`config.mk`:
```
export PLATFORM = asap7
export DESIGN_NAME = wb_write_port
export DESIGN_NICKNAME = d
export VERILOG_FILES = /design/src/rtl/wb_write_port.sv
export SDC_FILE = /design/constraint.sdc
export NUM_CORES = 1
export LEC_CHECK = 0
export BUFFER_PORTS_ARGS = -buffer_cell BUFx2_ASAP7_75t_R
export CAP_MARGIN = 20
export CORE_MARGIN = 0.5
export CORE_UTILIZATION = 25
export CORNER = WC
export CTS_CLUSTER_DIAMETER = 50
export DETAILED_ROUTE_END_ITERATION = 6
export PLACE_DENSITY = 0.54
export SYNTH_ARGS = -nofsm -noshare
export SYNTH_HDL_FRONTEND = slang
export SYNTH_SLANG_ARGS = --single-unit
```
`constraint.sdc`:
```
# times in ps, capacitances in fF
create_clock -name clk -period 580 [get_ports clk]
set_input_delay 58 -clock clk [delete_from_list [all_inputs] [get_ports clk]]
set_output_delay 58 -clock clk [all_outputs]
set_load 2 [all_outputs]
```
`src/rtl/wb_write_port.sv`:
```
// wb_write_port: MEM/WB register plus register-file write port shared with a queued long-latency result source
module wb_write_port #(
   parameter int QDEPTH = 2
) (
   input  logic        clk,
   input  logic        rst,
   input  logic        stall,
   input  logic        flush,
   input  logic        mem_valid,
   input  logic        mem_regwrite,
   input  logic        mem_memtoreg,
   input  logic [4:0]  mem_rd,
   input  logic [31:0] mem_aluresult,
   input  logic [31:0] mem_readdata,
   input  logic        lat_valid,
   input  logic [4:0]  lat_rd,
   input  logic [31:0] lat_data,
   output logic        lat_ready,
   output logic        lat_pending,
   output logic        regwrite,
   output logic [4:0]  rd,
   output logic [31:0] writedata
);
   localparam int AW = $clog2(QDEPTH);
   localparam logic [AW:0] q_full = (AW+1)'(QDEPTH);
   logic          wb_valid;
   logic          wb_regwrite;
   logic [4:0]    wb_rd;
   logic [31:0]   wb_data;
   logic [4:0]    q_rd [QDEPTH];
   logic [31:0]   q_data [QDEPTH];
   logic [AW-1:0] rptr;
   logic [AW-1:0] wptr;
   logic [AW:0]   count;
   logic          wb_live;
   logic          push;
   logic          pop;
   always_comb begin
      wb_live     = wb_valid && wb_regwrite && (wb_rd != 5'd0);
      lat_ready   = count != q_full;
      lat_pending = count != '0;
      pop         = !wb_live && lat_pending;
      push        = lat_valid && lat_ready && (lat_rd != 5'd0);
      regwrite    = wb_live || pop;
      rd          = wb_live ? wb_rd : pop ? q_rd[rptr] : 5'd0;
      writedata   = wb_live ? wb_data : pop ? q_data[rptr] : 32'd0;
   end
   always_ff @(posedge clk or posedge rst) begin
      if (rst) begin
         wb_valid    <= 1'b0;
         wb_regwrite <= 1'b0;
         wb_rd       <= 5'd0;
         wb_data     <= 32'd0;
         rptr        <= '0;
         wptr        <= '0;
         count       <= '0;
      end else begin
         if (flush || stall) begin
            wb_valid    <= 1'b0;
            wb_regwrite <= 1'b0;
            wb_rd       <= 5'd0;
            wb_data     <= 32'd0;
         end else begin
            wb_valid    <= mem_valid;
            wb_regwrite <= mem_regwrite;
            wb_rd       <= mem_rd;
            wb_data     <= mem_memtoreg ? mem_readdata : mem_aluresult;
         end
         rptr  <= rptr + AW'(pop);
         wptr  <= wptr + AW'(push);
         count <= count + (AW+1)'(push) - (AW+1)'(pop);
      end
   end
   // storage needs no reset: entries are only read while count says they are valid
   always_ff @(posedge clk) begin
      if (push) begin
         q_rd[wptr]   <= lat_rd;
         q_data[wptr] <= lat_data;
      end
   end
endmodule

```
`asap7_excerpts/config.mk`:
```
# From asap7/config.mk (excerpt)
# The design's config.mk overrides what is set with ?=.
export DONT_USE_CELLS          = *x1p*_ASAP7* *xp*_ASAP7*
export DONT_USE_CELLS          += SDF* ICG*
export IO_PLACER_H             ?= M4
export IO_PLACER_V             ?= M5
export PLACE_DENSITY ?= 0.60
export MIN_ROUTING_LAYER       ?= M2
export MIN_CLK_ROUTING_LAYER   ?= M4
export MAX_ROUTING_LAYER       ?= M7
```
`asap7_excerpts/tech.lef`:
```
# From asap7/lef/asap7_tech_1x_201209.lef (excerpt)
LAYER M1
  TYPE ROUTING ;
  DIRECTION VERTICAL ;
  PITCH 0.036 ;
  WIDTH 0.018 ;
END M1
LAYER M2
  TYPE ROUTING ;
  DIRECTION HORIZONTAL ;
  WIDTH 0.018 ;
  PITCH 0.045 0.036 ;
END M2
LAYER M3
  TYPE ROUTING ;
  DIRECTION VERTICAL ;
  PITCH 0.036 ;
  WIDTH 0.018 ;
END M3
LAYER M4
  TYPE ROUTING ;
  DIRECTION HORIZONTAL ;
  PITCH 0.048 ;
  WIDTH 0.024 ;
END M4
LAYER M5
  TYPE ROUTING ;
  DIRECTION VERTICAL ;
  PITCH 0.048 ;
  WIDTH 0.024 ;
END M5
LAYER M6
  TYPE ROUTING ;
  DIRECTION HORIZONTAL ;
  PITCH 0.064 ;
  WIDTH 0.032 ;
END M6
LAYER M7
  TYPE ROUTING ;
  DIRECTION VERTICAL ;
  PITCH 0.064 ;
  WIDTH 0.032 ;
  TYPE ROUTING ;
  DIRECTION VERTICAL ;
END M7
# From asap7/lef/asap7sc7p5t_28_R_1x_220121a.lef (excerpt)
SITE asap7sc7p5t
  CLASS CORE ;
  SIZE 0.054 BY 0.270 ;
END asap7sc7p5t
```
`asap7_excerpts/setRC.tcl`:
```
# From asap7/setRC.tcl (excerpt)
# Resistance in kohm and capacitance in fF, per um of wire. Final timing uses extracted values instead.
set_layer_rc -layer M2 -resistance 4.62311E-02 -capacitance 1.84542E-01
set_layer_rc -layer M3 -resistance 3.63251E-02 -capacitance 1.53955E-01
set_layer_rc -layer M4 -resistance 2.03083E-02 -capacitance 1.89434E-01
set_layer_rc -layer M5 -resistance 1.93005E-02 -capacitance 1.71593E-01
set_layer_rc -layer M6 -resistance 1.18619E-02 -capacitance 1.76146E-01
set_layer_rc -layer M7 -resistance 1.25311E-02 -capacitance 1.47030E-01
set_wire_rc -signal -resistance 3.23151E-02 -capacitance 1.73323E-01
set_wire_rc -clock -resistance 5.13971E-02 -capacitance 1.44549E-01
```
`asap7_excerpts/cells.lib`:
```
/* An excerpt, not the whole library; the values are those that the flow read. Cells: for some kinds
   of gate, the type with the most total area after synthesis of run 1. Some cells of the worst
   setup path after layout of run 1 are included. Some of that path's arcs have their delay table,
   in full. Units and nominal conditions, the same in each file, are given once. Other cells,
   attributes and tables are omitted. */
/* asap7/lib/NLDM/asap7sc7p5t_AO_RVT_SS_nldm_211120.lib.gz */
library (asap7sc7p5t_AO_RVT_SS_nldm_211120) {
  delay_model : table_lookup;
  capacitive_load_unit (1,ff);
  leakage_power_unit : "1pW";
  time_unit : "1ps";
  voltage_unit : "1V";
  nom_temperature : 100;
  nom_voltage : 0.63;
  operating_conditions (PVT_0P63V_100C) {
    process : 1;
    temperature : 100;
    voltage : 0.63;
  }
  cell (AO21x1_ASAP7_75t_R) {
    area : 0.08748;
    leakage_power () {
      value : 1595.57;
    }
    pin (Y) {
      direction : output;
      function : "(A1 * A2) + (B)";
      max_capacitance : 46.08;
    }
    pin (A1) {
      direction : input;
      capacitance : 0.514506;
      rise_capacitance : 0.514506;
      fall_capacitance : 0.50706;
    }
    pin (A2) {
      direction : input;
      capacitance : 0.528252;
      rise_capacitance : 0.528014;
      fall_capacitance : 0.528252;
    }
    pin (B) {
      direction : input;
      capacitance : 0.529141;
      rise_capacitance : 0.525341;
      fall_capacitance : 0.529141;
    }
  }
}
/* asap7/lib/NLDM/asap7sc7p5t_INVBUF_RVT_SS_nldm_220122.lib.gz */
library (asap7sc7p5t_INVBUF_RVT_SS_nldm_211120) {
  lu_table_template (delay_template_7x7_x1) {
    variable_1 : input_net_transition;
    variable_2 : total_output_net_capacitance;
  }
  cell (BUFx2_ASAP7_75t_R) {
    area : 0.0729;
    pin (Y) {
      direction : output;
      function : "A";
      max_capacitance : 92.16;
      timing () {
        related_pin : "A";
        timing_sense : positive_unate;
        timing_type : combinational;
        cell_fall (delay_template_7x7_x1) {
          index_1 ("5, 10, 20, 40, 80, 160, 320");
          index_2 ("1.44, 2.88, 5.76, 11.52, 23.04, 46.08, 92.16");
          values ( \
            "27.6902, 32.3373, 40.2369, 54.6986, 82.7959, 138.678, 250.223", \
            "29.3422, 33.9744, 41.8852, 56.3616, 84.4575, 140.361, 251.908", \
            "32.9584, 37.607, 45.5072, 60.0092, 88.1342, 144.035, 255.588", \
            "39.9892, 44.6455, 52.5143, 66.8659, 94.9252, 150.788, 262.339", \
            "51.0861, 56.051, 64.2226, 78.8034, 106.827, 162.144, 273.686", \
            "65.5947, 71.0918, 79.6918, 94.6481, 122.853, 178.479, 288.892", \
            "84.2326, 90.3932, 99.7744, 115.247, 143.56, 199.475, 310.949" \
          );
        }
      }
    }
    pin (A) {
      direction : input;
      capacitance : 0.5065;
      rise_capacitance : 0.5065;
      fall_capacitance : 0.506375;
    }
  }
}
/* asap7/lib/NLDM/asap7sc7p5t_OA_RVT_SS_nldm_211120.lib.gz */
library (asap7sc7p5t_OA_RVT_SS_nldm_211120) {
  cell (OAI22x1_ASAP7_75t_R) {
    area : 0.1458;
    leakage_power () {
      value : 2409.13;
    }
    pin (Y) {
      direction : output;
      function : "(!A1 * !A2) + (!B1 * !B2)";
      max_capacitance : 46.08;
    }
    pin (A1) {
      direction : input;
      capacitance : 0.986373;
      rise_capacitance : 0.978498;
      fall_capacitance : 0.986373;
    }
    pin (A2) {
      direction : input;
      capacitance : 1.12479;
      rise_capacitance : 1.12479;
      fall_capacitance : 1.12278;
    }
    pin (B1) {
      direction : input;
      capacitance : 0.900174;
      rise_capacitance : 0.900174;
      fall_capacitance : 0.897666;
    }
    pin (B2) {
      direction : input;
      capacitance : 1.03847;
      rise_capacitance : 1.03847;
      fall_capacitance : 1.02743;
    }
  }
}
/* asap7/lib/NLDM/asap7sc7p5t_SEQ_RVT_SS_nldm_220123.lib */
library (asap7sc7p5t_SEQ_RVT_SS_nldm_220123) {
  lu_table_template (delay_template_7x7) {
    variable_1 : input_net_transition;
    variable_2 : total_output_net_capacitance;
  }
  cell (DFFASRHQNx1_ASAP7_75t_R) {
    area : 0.37908;
    pin (QN) {
      direction : output;
      function : "IQN";
      max_capacitance : 46.08;
      timing () {
        related_pin : "CLK";
        timing_sense : non_unate;
        timing_type : rising_edge;
        cell_rise (delay_template_7x7) {
          index_1 ("5, 10, 20, 40, 80, 160, 320");
          index_2 ("0.72, 1.44, 2.88, 5.76, 11.52, 23.04, 46.08");
          values ( \
            "75.4111, 83.5419, 97.0244, 119.339, 158.132, 232.379, 380.235", \
            "77.2531, 85.3986, 98.8772, 121.191, 159.987, 234.236, 382.081", \
            "80.9714, 89.1247, 102.605, 124.919, 163.711, 237.961, 385.814", \
            "87.9139, 96.0466, 109.524, 131.846, 170.7, 245.036, 392.446", \
            "98.813, 106.946, 120.426, 142.748, 181.592, 255.913, 403.476", \
            "114.235, 122.371, 135.837, 158.144, 196.988, 271.286, 418.959", \
            "135.732, 143.872, 157.338, 179.663, 218.5, 292.651, 440.443" \
          );
        }
      }
    }
    pin (CLK) {
      direction : input;
      capacitance : 0.433982;
      rise_capacitance : 0.433982;
      fall_capacitance : 0.433396;
    }
    pin (D) {
      direction : input;
      capacitance : 0.527811;
      rise_capacitance : 0.527811;
      fall_capacitance : 0.521693;
    }
    pin (RESETN) {
      direction : input;
      capacitance : 0.704025;
      rise_capacitance : 0.704025;
      fall_capacitance : 0.701066;
    }
    pin (SETN) {
      direction : input;
      capacitance : 1.02641;
      rise_capacitance : 1.02641;
      fall_capacitance : 1.0259;
    }
    ff (IQN,IQNN) {
      clear : "!SETN";
      clocked_on : "CLK";
      next_state : "!D";
      preset : "!RESETN";
    }
  }
  cell (DFFHQNx1_ASAP7_75t_R) {
    area : 0.2916;
    leakage_power () {
      value : 3148.24;
    }
    pin (QN) {
      direction : output;
      function : "IQN";
      max_capacitance : 46.08;
    }
    pin (CLK) {
      direction : input;
      capacitance : 0.446638;
      rise_capacitance : 0.446567;
      fall_capacitance : 0.446638;
    }
    pin (D) {
      direction : input;
      capacitance : 0.524726;
      rise_capacitance : 0.524726;
      fall_capacitance : 0.518657;
    }
    ff (IQN,IQNN) {
      clocked_on : "CLK";
      next_state : "!D";
    }
  }
}
/* asap7/lib/NLDM/asap7sc7p5t_SIMPLE_RVT_SS_nldm_211120.lib.gz */
library (asap7sc7p5t_SIMPLE_RVT_SS_nldm_211120) {
  lu_table_template (delay_template_7x7_x1) {
    variable_1 : input_net_transition;
    variable_2 : total_output_net_capacitance;
  }
  cell (AND2x2_ASAP7_75t_R) {
    area : 0.08748;
    leakage_power () {
      value : 2258.46;
    }
    pin (Y) {
      direction : output;
      function : "(A * B)";
      max_capacitance : 92.16;
    }
    pin (A) {
      direction : input;
      capacitance : 0.447496;
      rise_capacitance : 0.447496;
      fall_capacitance : 0.437154;
    }
    pin (B) {
      direction : input;
      capacitance : 0.490388;
      rise_capacitance : 0.489888;
      fall_capacitance : 0.490388;
    }
  }
  cell (OR2x2_ASAP7_75t_R) {
    area : 0.08748;
    pin (Y) {
      direction : output;
      function : "(A) + (B)";
      max_capacitance : 92.16;
      timing () {
        related_pin : "B";
        timing_sense : positive_unate;
        timing_type : combinational;
        cell_rise (delay_template_7x7_x1) {
          index_1 ("5, 10, 20, 40, 80, 160, 320");
          index_2 ("1.44, 2.88, 5.76, 11.52, 23.04, 46.08, 92.16");
          values ( \
            "25.4373, 30.8052, 40.5336, 59.2504, 96.2516, 170.067, 317.613", \
            "27.3071, 32.6016, 42.3941, 61.0974, 98.2125, 171.942, 319.469", \
            "30.8943, 36.2329, 45.9611, 64.6709, 101.709, 175.532, 323.074", \
            "37.8395, 43.1584, 52.8576, 71.5199, 108.34, 182.197, 329.742", \
            "48.3695, 53.9155, 63.707, 82.4349, 119.247, 193.085, 340.648", \
            "63.1556, 69.0003, 79.1139, 97.7173, 134.68, 208.346, 355.525", \
            "83.7985, 90.4049, 100.819, 119.657, 156.836, 230.516, 378.034" \
          );
        }
      }
    }
    pin (A) {
      direction : input;
      capacitance : 0.473034;
      rise_capacitance : 0.464643;
      fall_capacitance : 0.473034;
    }
    pin (B) {
      direction : input;
      capacitance : 0.486821;
      rise_capacitance : 0.486821;
      fall_capacitance : 0.485815;
    }
  }
}
```
## Yosys cells after proc, flatten, opt, wreduce, memory -nomap -nowiden

Memories as Yosys holds them, arrays and structs flattened.
Index checks and enable logic that the tools add are counted.

| word-level totals | value |
|---|---|
| register bits | 43 |
| RAM bits | 74 |
| bits of input ports | 114 |
| output and inout port bits | 40 |
| word-level logic and storage cells | 36 |
| memories kept | 2 |

Memory list:

| memory | words | bits a word | rd ports | clocked after Yosys merged registers in | write ports | RTL line | RTL |
|---|---|---|---|---|---|---|---|
| q_data | 2 | 32 | 1 | 0 | 1 | 31 | `logic [31:0] q_data [QDEPTH];` |
| q_rd | 2 | 5 | 1 | 0 | 1 | 30 | `logic [4:0] q_rd [QDEPTH];` |

| operators by class | value |
|---|---|
| add/sub/neg operators | 4 |
| equal/unequal tests | 1 |
| multiplexer cells | 11 |
| reductions and logical operators | 11 |

Operators with widths:

| cell | number |
|---|---|
| $mux W32 | 4 |
| $mux W5 | 3 |
| $reduce_bool A5 Y1 | 2 |
| $logic_and A1 B1 Y1 | 5 |
| $mux W1 | 4 |
| $add A1 B1 Y1 | 2 |
| $add A2 B1 Y2 | 1 |
| $logic_or A1 B1 Y1 | 2 |
| $ne A2 B2 Y1 const B | 1 |
| $reduce_bool A2 Y1 | 1 |
| $sub A2 B1 Y2 | 1 |
| $logic_not A1 Y1 | 1 |

## Longest topological paths before layout

Gate-level depths: netlist of run 1.

| depth | value |
|---|---|
| word-level depth | 6 |
| depth in mapped cells | 7 |
| mapped depth without buffers | 4 |

## Least setup slack after synthesis of run 1

No wires, ideal clock.

| timing path | value |
|---|---|
| path kind | reg2out |
| from | register count[0] |
| to | output writedata[21] |
| arrival time | 366.2 ps |
| required time | 522.0 ps |
| slack | 155.8 ps |
| stages on the path, launching flop included | 6 |
| path buffers | 2 |
| cells stage by stage | DFFASRHQNx1 -> NAND2x1 -> OAI21x1 -> BUFx2 -> BUFx2 -> OAI22x1 |

| on the way | value |
|---|---|
| word-level cells in the longest chain between the ends | 4 |

Ends and longest elaborated chain:

| element | RTL line | RTL |
|---|---|---|
| start, declared | 34 | `logic [AW:0] count;` |
| start signal, assigned | 71 | `count <= count + (AW+1)'(push) - (AW+1)'(pop);` |
| $reduce_bool A2 Y1 | 41 | `lat_pending = count != '0;` |
| net lat_pending | 19 | `output logic lat_pending,` |
| $logic_and A1 B1 Y1 | 42 | `pop = !wb_live && lat_pending;` |
| $mux W32 (2 in series) | 46 | `writedata = wb_live ? wb_data : pop ? q_data[rptr] : 32'd0;` |
| end, declared | 22 | `output logic [31:0] writedata` |

The timed path passes the listed nets, and every way through them passes these cells.

## Worst setup path in the final report of run 1

| timing path | value |
|---|---|
| from | register wb_rd[4] |
| to | output writedata[17] |

| on the way | value |
|---|---|
| word-level cells in the longest chain between the ends | 6 |

Ends and longest elaborated chain:

| element | RTL line | RTL |
|---|---|---|
| start, declared | 28 | `logic [4:0] wb_rd;` |
| start signal, assigned | 66 | `wb_rd <= mem_rd;` |
| $reduce_bool A5 Y1 * | 39 | `wb_live = wb_valid && wb_regwrite && (wb_rd != 5'd0);` |
| $logic_and A1 B1 Y1 * | 39 |  |
| $logic_not A1 Y1 | 42 |  |
| $logic_and A1 B1 Y1 | 42 |  |
| $mux W32 | 46 |  |
| $mux W32 * | 46 |  |

Mark *: on every way between the ends. The rest lies on a longest branch, timed or not.

## The excerpt's cells in the synthesized netlist of run 1

Instances and area:

| cell | number | total area (µm²) |
|---|---|---|
| DFFHQNx1 | 74 | 21.578 |
| DFFASRHQNx1 | 43 | 16.300 |
| AO21x1 | 140 | 12.247 |
| AND2x2 | 108 | 9.448 |
| OAI22x1 | 37 | 5.395 |
| BUFx2 | 38 | 2.770 |
| OR2x2 | 2 | 0.175 |
| other types (19) | 152 | 13.851 |
| all cells | 594 | 81.765 |

## Cell delays on the worst setup path of the routed design of run 1

With extracted wires. A load is pins plus wire; the timer also models wire resistance, so a delay can differ from the table's value at that load.

| start of the path | value |
|---|---|
| path kind | reg2out |
| launch clock arrival | 123.2 ps |

Arcs:

| cell | arc | edges | wire delay to the input (ps) | slew at the input (ps) | output load (fF) | arc delay (ps) | output arrival (ps) |
|---|---|---|---|---|---|---|---|
| DFFASRHQNx1 | CLK -> QN | rise -> rise | 0.0 | 20.8 | 1.72 | 92.0 | 215.2 |
| AND5x1 | E -> Y | rise -> rise | 0.1 | 45.8 | 1.59 | 71.5 | 286.8 |
| OR2x2 | B -> Y | rise -> rise | 0.1 | 36.8 | 1.25 | 36.0 | 322.9 |
| BUFx4 | A -> Y | rise -> rise | 0.1 | 17.4 | 25.41 | 64.8 | 387.8 |
| OAI22x1 | A2 -> Y | rise -> fall | 21.9 | 128.3 | 1.22 | 40.0 | 449.8 |
| BUFx2 | A -> Y | fall -> fall | 0.2 | 43.6 | 2.15 | 43.2 | 493.2 |

| at the end point | value |
|---|---|
| arrival time | 493.3 ps |
| required time | 522.0 ps |
| slack | 28.7 ps |

==> out/qor.yml, run 1 <==
power.density_nw_per_um2: 9540
drv_slew: 0
setup_tns_ps: 0
syn_inst: 594
drtIter0Drc: 97
r2r-start: "count[0]"
dr.pass1.iters: 4
crit_end: "writedata[17]"
ys_types: 26
drtAntennaViolNets: 0
switchingPower_w: 0.000366
cp_max_fo: 19
worst_ir_drop_vdd_uv: 2040
initial_core_util: 0.254
finalNetCount: 1007
synth.area.top_cells: "DFFHQNx1 (26%), DFFASRHQNx1 (20%), AO21x1 (15%)"
r2r-end: "q_data[1][12]"
gp_congestion: 0.540
p_comb_frac: 0.470
ios: 154
dieArea_um2: 364
ys.warnings.count: 1
startpoint_type: "flop"
port_buffers: 153
wirelength_mm: 2.14
grt_pass1_wl_mm: 3.26
crit_start: "wb_rd[4]"
ys_top_cells_by_count: "AO21x1 (140), AND2x2 (108), DFFHQNx1 (74), INVx1 (44), DFFASRHQNx1 (43)"
synth_top_cell_area_share: 0.264
drc: 0
clockBufferDepth: 2
relSlewSlack: 0.248
syn2layout_area_growth_pct: 34.3
wl_per_cell_um: 2.06
clk_latency_ps: 124
ys_ff_latch: 117
vias: 6565
synth_async_sr_flop_share: 0.368
clkPwrFrac: 0.218
skew_ps: 9.50
cts.sinks: 117
crit_arrival_ps: 493
fmax_mhz: 1810
htree_levels: 4
cts_buffers: 17
grt_pass1_vias: 6356
cts_setup_buffers: 0
p_leak_nw: 1180
synth_top_cell_by_area: "DFFHQNx1"
ys_seq_area_frac: 0.463
grt_max_degree: 40
switching_share: 0.349
setup_violations: 0
hold_viol: 0
cp-end-kind: "primary output"
reg2reg_slack_ps: 131
yosysMostFrequentCell: "AO21x1"
post-route-period-util: 0.951
die_y_um: 19.1
viasPerCell: 6.32
antenna_cells: 0
cts-root-buf: "BUFx4"
fin_ws_ps: 28.7
fin_crit_ps: 551
coreArea_um2: 321
status: "finished, final reports clean"
ys.flop_type: "DFFHQNx1"
dp_hpwl_mm: 1.40
tightest_slew_ps: 241
dpl-instance-area_um2: 95.3
syn_area_um2: 81.8
drive_gt1_frac: 0.491
power.share.sequential: 0.312
stdcell_area_um2: 110
fp.dieW_um: 19.1
cp.required_ps: 522
p_int_w: 0.000680
grt-ovfl-total: 0
drv_cap: 0
std_cell_rows: 66
hold_path.class: "in -> reg"
synth_area_per_cell_um2: 0.138
rsz0062_at_grt: "no"
preCtsSetupSlack_ps: 100
cts_tree: "done"
grtUsageTotal: 0.0732
clk_pin_slew_worst_paths_ps: 22
critPathKind: "reg -> out"
rr_worst_depth: 5
-- cells by family (layout without fill, tap and decap cells) --
group,count (synthesis),count (layout),share of synthesized area
AOI/OAI and AO/OA,220,220,0.277
xor gates and xnor gates,5,5,0.00999
buffers and inverters,95,365,0.0806
DFF,117,117,0.463
other,1,43,0.000535
and+or+nand+nor,156,156,0.169
-- area by class of cell --
cell class	count	area, µm²
timing repair buffer	289	21.3
clock buffer	28	5.28
fill	1609	212
clock inverter	4	0.335
multi-input combinational	381	37.3
tie	43	1.88
inverter	44	1.98
sequential	117	37.9
tap	132	3.85
-- metal layers --
layer  routed length [µm]  GRT usage  vias up
M1                      -          -     2555
M2                    893      0.170     3557
M3                   1020      0.144      359
M4                    150     0.0232       94
M5                     69     0.0196        0
M6                      0          0        0
M7                      0          0        -
-- power groups by stage --
| stage | clock network (W) | logic [W] | registers (W) |
|---|---|---|---|
| after global routing | 0.000238 | 0.000520 | 0.000332 |
| after detailed placement | 0 | 0.000487 | 0.000333 |
| after global placement | 0 | 0.000486 | 0.000333 |
| final | 0.000228 | 0.000492 | 0.000327 |
| after floorplan | 0 | 0.000391 | 0.000328 |
| after CTS | 0.000231 | 0.000499 | 0.000328 |
-- flip-flops by register name, indices dropped and copies added, names as in the netlist --
name and flops:
q_data 64, wb_data 32, q_rd 10, wb_rd 5, count 2, rptr 1
wb_regwrite 1, wb_valid 1, wptr 1
-- timing repair --
item                       CTS  global route
resized for setup            0             5
hold buffers               121             0
setup endpoints to repair    0            37
hold endpoints to repair   139             0
-- worst min path at each step --
stage | depth (start not counted) | endpoint | slack (ps) | startpoint
detailed placement | 2 | wb_rd[0] | 93 | mem_rd[0]
CTS | 4 | wb_data[22] | 9 | mem_readdata[22]
global placement | 2 | wb_rd[0] | 93 | mem_rd[0]
global route | 4 | wb_data[22] | 3 | mem_readdata[22]
finish | 4 | wb_data[5] | 10 | mem_readdata[5]
floorplan | 1 | wb_rd[0] | 67 | mem_rd[0]
-- metrics by stage --
stage               power, W  hold WS [ps]   util  instances
CTS                  0.00106          9.39  0.341       1038
finish               0.00105          10.3  0.342       1038
global placement    0.000818          92.8  0.296        885
floorplan           0.000719          66.8      -        636
global route         0.00109          3.48  0.342       1038
detailed placement  0.000820          92.9  0.296        885
-- worst max-delay path, stage by stage (launching register included) --
cell	delay, ps
DFFASRHQNx1	92
AND5x1	72
OR2x2	36
BUFx4	65
OAI22x1	40
BUFx2	43
-- cell usage in the layout, fill, tap and decap left out, types with 3 or more instances in the layout --
| cell type | netlist | layout |
|---|---|---|
| AOI21x1 | 37 | 37 |
| DFFHQNx1 | 74 | 74 |
| XNOR2x2 | 4 | 4 |
| AO21x2 | 3 | 3 |
| TIEHIx1 | 1 | 43 |
| AND2x2 | 108 | 108 |
| BUFx3 | 4 | 5 |
| DFFASRHQNx1 | 43 | 43 |
| INVx2 | 0 | 4 |
| BUFx2 | 38 | 283 |
| INVx1 | 44 | 40 |
| AND3x1 | 39 | 39 |
| AO21x1 | 140 | 140 |
| OAI22x1 | 37 | 37 |
| BUFx8 | 0 | 3 |
| BUFx10 | 0 | 19 |
Note: power is estimated with default switching activity, not from simulation.
==> inputs of run 2 (changes only) <==
--- a/config.mk
+++ b/config.mk
@@ -7,7 +7,6 @@
 export LEC_CHECK = 0
 export BUFFER_PORTS_ARGS = -buffer_cell BUFx2_ASAP7_75t_R
 export CAP_MARGIN = 20
-export CORE_MARGIN = 0.5
 export CORE_UTILIZATION = 25
 export CORNER = WC
 export CTS_CLUSTER_DIAMETER = 50
==> constraint.sdc (replaced) <==
# times in ps, capacitances in fF
create_clock -name clk -period 520 [get_ports clk]
set_input_delay 52 -clock clk [delete_from_list [all_inputs] [get_ports clk]]
set_output_delay 52 -clock clk [all_outputs]
set_load 2 [all_outputs]
==> out/qor.yml, run 2 (synthesis gave the netlist of run 1 again) <==
path_buf_inv: 2
fin_crit_ps: 501
hold_viol: 0
cp_top_family: "flip-flops"
status: "finished, final reports clean"
cts_buffers: 17
fin_hold_ws_ps: 6.15
clockBufferDepth: 2
fin_ws_ps: 19.1
ios: 154
clk_latency_ps: 122
drv_slew: 0
preCtsSetupSlack_ps: 60.2
largest-register: "q_data"
setup_violations: 0
dieArea_um2: 403
viasPerCell: 6.15
cp.required_ps: 468
grt_max_degree: 40
power_w: 0.00120
grtUsagem2: 0.149
tightest_slew_ps: 201
antenna_cells: 0
largest_register_ffs: 64
wirelength_mm: 2.21
port_buffers: 153
coreArea_um2: 321
layout_commonest_cell: "BUFx2"
reg_top3: "q_data: 64 flops, wb_data: 32 flops, q_rd: 10 flops"
use_m3: 0.132
gp_congestion: 0.520
worst_ir_drop_vdd_uv: 2240
cts_tree: "done"
skew_ps: 6.95
drive_gt1_frac: 0.498
crit_arrival_ps: 449
drc: 0
finalNetCount: 1020
wl_per_cell_um: 2.10
dr.pass1.iters: 3
fmax_mhz: 2000
slowest_stage: "DFFASRHQNx1"
path_cells: "BUFx4f -> AND2x2 -> AO21x1 -> OAI22x1 -> BUFx2"
critPathKind: "reg -> out"
htree_levels: 4
rsz0062_at_grt: "no"
hold_path.class: "in -> reg"
initial_core_util: 0.254
clk_pin_slew_worst_paths_ps: 23
relSlewSlack: 0.372
grt-ovfl-total: 0
cp_max_fo: 16
fp.dieW_um: 20.1
syn2layout_area_growth_pct: 37.0
grtUsageTotal: 0.0679
final_cell_mix: "BUFx2 (292), AO21x1 (140), AND2x2 (108)"
area.sequential_um2: 37.9
drtAntennaViolNets: 0
power.density_nw_per_um2: 10700
post-route-period-util: 0.963
setup_tns_ps: 0
multi_input_area_um2: 37.3
cp-end-kind: "primary output"
drtIter0Drc: 115
cts-root-buf: "BUFx4"
grt_pass1_wl_mm: 3.39
p_leak_nw: 1230
reg2reg_slack_ps: 66
busiest_layer: "M2"
fill_cells: 1606
die_y_um: 20.1
grt_pass1_vias: 6459
vias: 6464
startpoint_type: "flop"
cts.sinks: 117
std_cell_rows: 66
dp_hpwl_mm: 1.50
grt_use_m4: 0.0259
slowest_delay_ps: 117
drv_cap: 0
[run 2: changes by cell type in the layout (fill, tap and decap cells not counted), moves of 2 or more]
cell / before / now
BUFx10: 19 / 23
BUFx4f: 1 / 3
BUFx12f: 0 / 2
BUFx6f: 1 / 3
BUFx2: 283 / 292
BUFx3: 5 / 2
BUFx8: 3 / 0
[run 2: worst register-to-register path, stage by stage, from the launching register on]
cell and delay [ps]:
DFFASRHQNx1 101, BUFx2 52, INVx1 21, OA211x2 92
BUFx6f 69, AND3x1 73, AO21x1 25
[run 2: layout make-up]
class / count / share of cell area
Sequential cell: 117 / 0.338
Multi-Input combinational cell: 381 / 0.333
Timing Repair Buffer: 302 / 0.206
Clock buffer: 29 / 0.0510
Tap cell: 132 / 0.0344
Inverter: 44 / 0.0178
Tie cell: 43 / 0.0168
Clock inverter: 3 / 0.00221
[run 2: what timing repair did]
action	in CTS	in global routing
hold buffers	122	2
endpoints found under the setup margin	37	37
hold endpoints to repair	135	2
gates resized for setup	12	16
setup buffers	2	6
pin swaps	0	0
cloned	0	0
[run 2: path summary, 6_finish.rpt]
path,from,to,depth (start not counted)
min in group asynchronous,rst,wb_rd[0],4
min reg2reg,q_data[0][8],q_data[0][8],2
min,mem_readdata[22],wb_data[22],4
max,rptr,rd[3],5
max in group asynchronous,rst,wb_data[18],5
max reg2reg,count[0],q_data[1][1],6
[run 2: metrics by stage]
stage	cell area (µm²)	utilization	std cells
global placement	95.6	0.297	887
finish	112	0.348	1051
global route	112	0.348	1051
detailed placement	95.6	0.297	887
CTS	111	0.345	1043
floorplan	83.6	-	636
[run 2: per-layer routing]
metal	up-vias	wire, µm
M7	-	0
M6	0	0
M5	0	108
M4	92	166
M3	298	1010
M2	3492	920
M1	2582	-
[run 2: where the power goes]
group | total [W] | switching, W | internal (W) | leakage (nW)
Clock | 0.000269 | 0.0000894 | 0.000179 | 121
Combinational | 0.000565 | 0.000279 | 0.000286 | 804
Sequential | 0.000364 | 0.0000443 | 0.000319 | 309
Total | 0.00120 | 0.000412 | 0.000784 | 1230
==> inputs of run 3 (changes only) <==
==> constraint.sdc (replaced) <==
# times in ps, capacitances in fF
create_clock -name clk -period 520 [get_ports clk]
set_input_delay 52 -clock clk [delete_from_list [all_inputs] [get_ports clk]]
set_output_delay 52 -clock clk [all_outputs]
set_load 5 [all_outputs]
==> out/qor.yml, run 3 (synthesis gave the netlist of run 1 again) <==
tightest_slew_ps: 203
post-route-period-util: 0.978
syn2layout_area_growth_pct: 39.1
grt_pass1_wl_mm: 3.39
clk_latency_ps: 123
use_m3: 0.130
reg_top3: "q_data: 64 flops, wb_data: 32 flops, q_rd: 10 flops"
utilization: 0.354
p_int_w: 0.000810
cp_top_family: "buffers and inverters"
hold_viol: 0
grtUsageTotal: 0.0671
grt_use_m4: 0.0234
fill_cells: 1608
drtIter0Drc: 99
clk_pin_slew_worst_paths_ps: 24
slowest_stage: "DFFASRHQNx1"
cp-end-kind: "primary output"
switchingPower_w: 0.000498
m2_length_um: 943
vias: 6581
path_cells: "AND5x2 -> OAI21x1 -> BUFx6f -> BUFx12f -> OAI22x1 -> BUFx3"
slowest_delay_ps: 93
critPathKind: "reg -> out"
hold_path.class: "in -> reg"
dr.pass1.iters: 3
clkPwrFrac: 0.213
final_cell_mix: "BUFx2 (265), AO21x1 (140), AND2x2 (108)"
p_leak_nw: 1280
htree_levels: 4
power.density_nw_per_um2: 11500
drv_slew: 0
cts_buffers: 17
cp_max_fo: 9
cts.sinks: 117
dieArea_um2: 403
layout_commonest_cell: "BUFx2"
grt_max_degree: 43
p_comb_frac: 0.509
power.share.sequential: 0.279
largest_register_ffs: 64
ios: 154
worst_ir_drop_vdd_uv: 3040
finalNetCount: 1027
relSlewSlack: 0.366
cts_tree: "done"
crit_arrival_ps: 457
busiest_layer: "M2"
fmax_mhz: 1970
dr_wl_m4_um: 155
coreArea_um2: 321
antenna_cells: 0
grt-ovfl-total: 0
setup_tns_ps: 0
std_cell_rows: 66
stdcell_area_um2: 114
drive_gt1_frac: 0.503
fp.dieW_um: 20.1
setup_violations: 0
drv_cap: 0
grtUsagem2: 0.154
initial_core_util: 0.254
drc: 0
grt_pass1_vias: 6519
path_buf_inv: 3
startpoint_type: "flop"
gp_congestion: 0.523
skew_ps: 8.37
rsz0062_at_grt: "yes"
die_y_um: 20.1
largest-register: "q_data"
port_buffers: 153
switching_share: 0.380
wirelength_mm: 2.24
status: "finished, final reports clean"
cts-root-buf: "BUFx4"
drtAntennaViolNets: 0
dp_hpwl_mm: 1.46
dpl-instance-area_um2: 95.5
viasPerCell: 6.22
fin_crit_ps: 509
clockBufferDepth: 2
cp.required_ps: 468
wl_per_cell_um: 2.12
wl_m3_mm: 1.05
==> run 3: worst reg2reg max path, stage by stage (launching register included) <==
cell and delay, ps:
DFFASRHQNx1 104, BUFx2 54, INVx1 22, OA211x2 66, BUFx3 91, AND3x1 69
AO21x1 25
==> run 3: path summary, 6_finish.rpt <==
check	endpoint	depth (start not counted)	from	slack [ps]
max in group asynchronous	wb_data[17]	5	rst	348
worst max register to register	q_data[1][9]	6	count[0]	67
min in group asynchronous	wb_rd[2]	4	rst	17
worst max-delay path	writedata[12]	6	wb_rd[3]	11
worst min register to register	q_data[0][14]	2	q_data[0][14]	98
worst min-delay path	wb_data[23]	4	mem_readdata[23]	7
==> run 3: per-layer routing <==
layer | share of wire | up-vias
M1 | - | 2595
M2 | 0.42 | 3604
M3 | 0.47 | 298
M4 | 0.069 | 84
M5 | 0.042 | 0
M6 | 0 | 0
M7 | 0 | -
==> run 3: power groups by stage <==
stage	clock, W	sequential (W)	combinational, W
floorplan	0	0.000365	0.000507
global placement	0	0.000373	0.000614
detailed placement	0	0.000373	0.000615
CTS	0.000282	0.000366	0.000634
global route	0.000289	0.000370	0.000698
finish	0.000278	0.000365	0.000666
==> run 3: cell type report <==
| cell class | instances | area, µm² | area share |
|---|---|---|---|
| Clock buffer | 23 | 5.31 | 0.0466 |
| Clock inverter | 9 | 0.904 | 0.00795 |
| Inverter | 44 | 2.00 | 0.0176 |
| Multi-Input combinational cell | 381 | 37.6 | 0.331 |
| Sequential cell | 117 | 37.9 | 0.333 |
| Tap cell | 132 | 3.85 | 0.0338 |
| Tie cell | 43 | 1.88 | 0.0165 |
| Timing Repair Buffer | 309 | 24.3 | 0.214 |
==> run 3: metrics by stage <==
step / setup slack [ps] / cells / hold slack (ps) / power (W)
after floorplan: 52.8 / 636 / 60.8 / 0.000872
after global placement: 84.6 / 885 / 86.9 / 0.000987
after detailed placement: 84.9 / 885 / 86.9 / 0.000988
after CTS: 2.34 / 1041 / 1.96 / 0.00128
after global routing: -6.12 / 1058 / 0.529 / 0.00136
final: 11.5 / 1058 / 7.34 / 0.00131
==> run 3: timing repair <==
item / 4_1_cts / 5_1_grt
setup endpoints to repair: 37 / 37
setup buffers: 2 / 9
hold buffers: 122 / 6
resized for setup: 18 / 41
endpoints found under the hold margin: 134 / 5
pin swaps: 1 / 3
gates cloned: 0 / 2
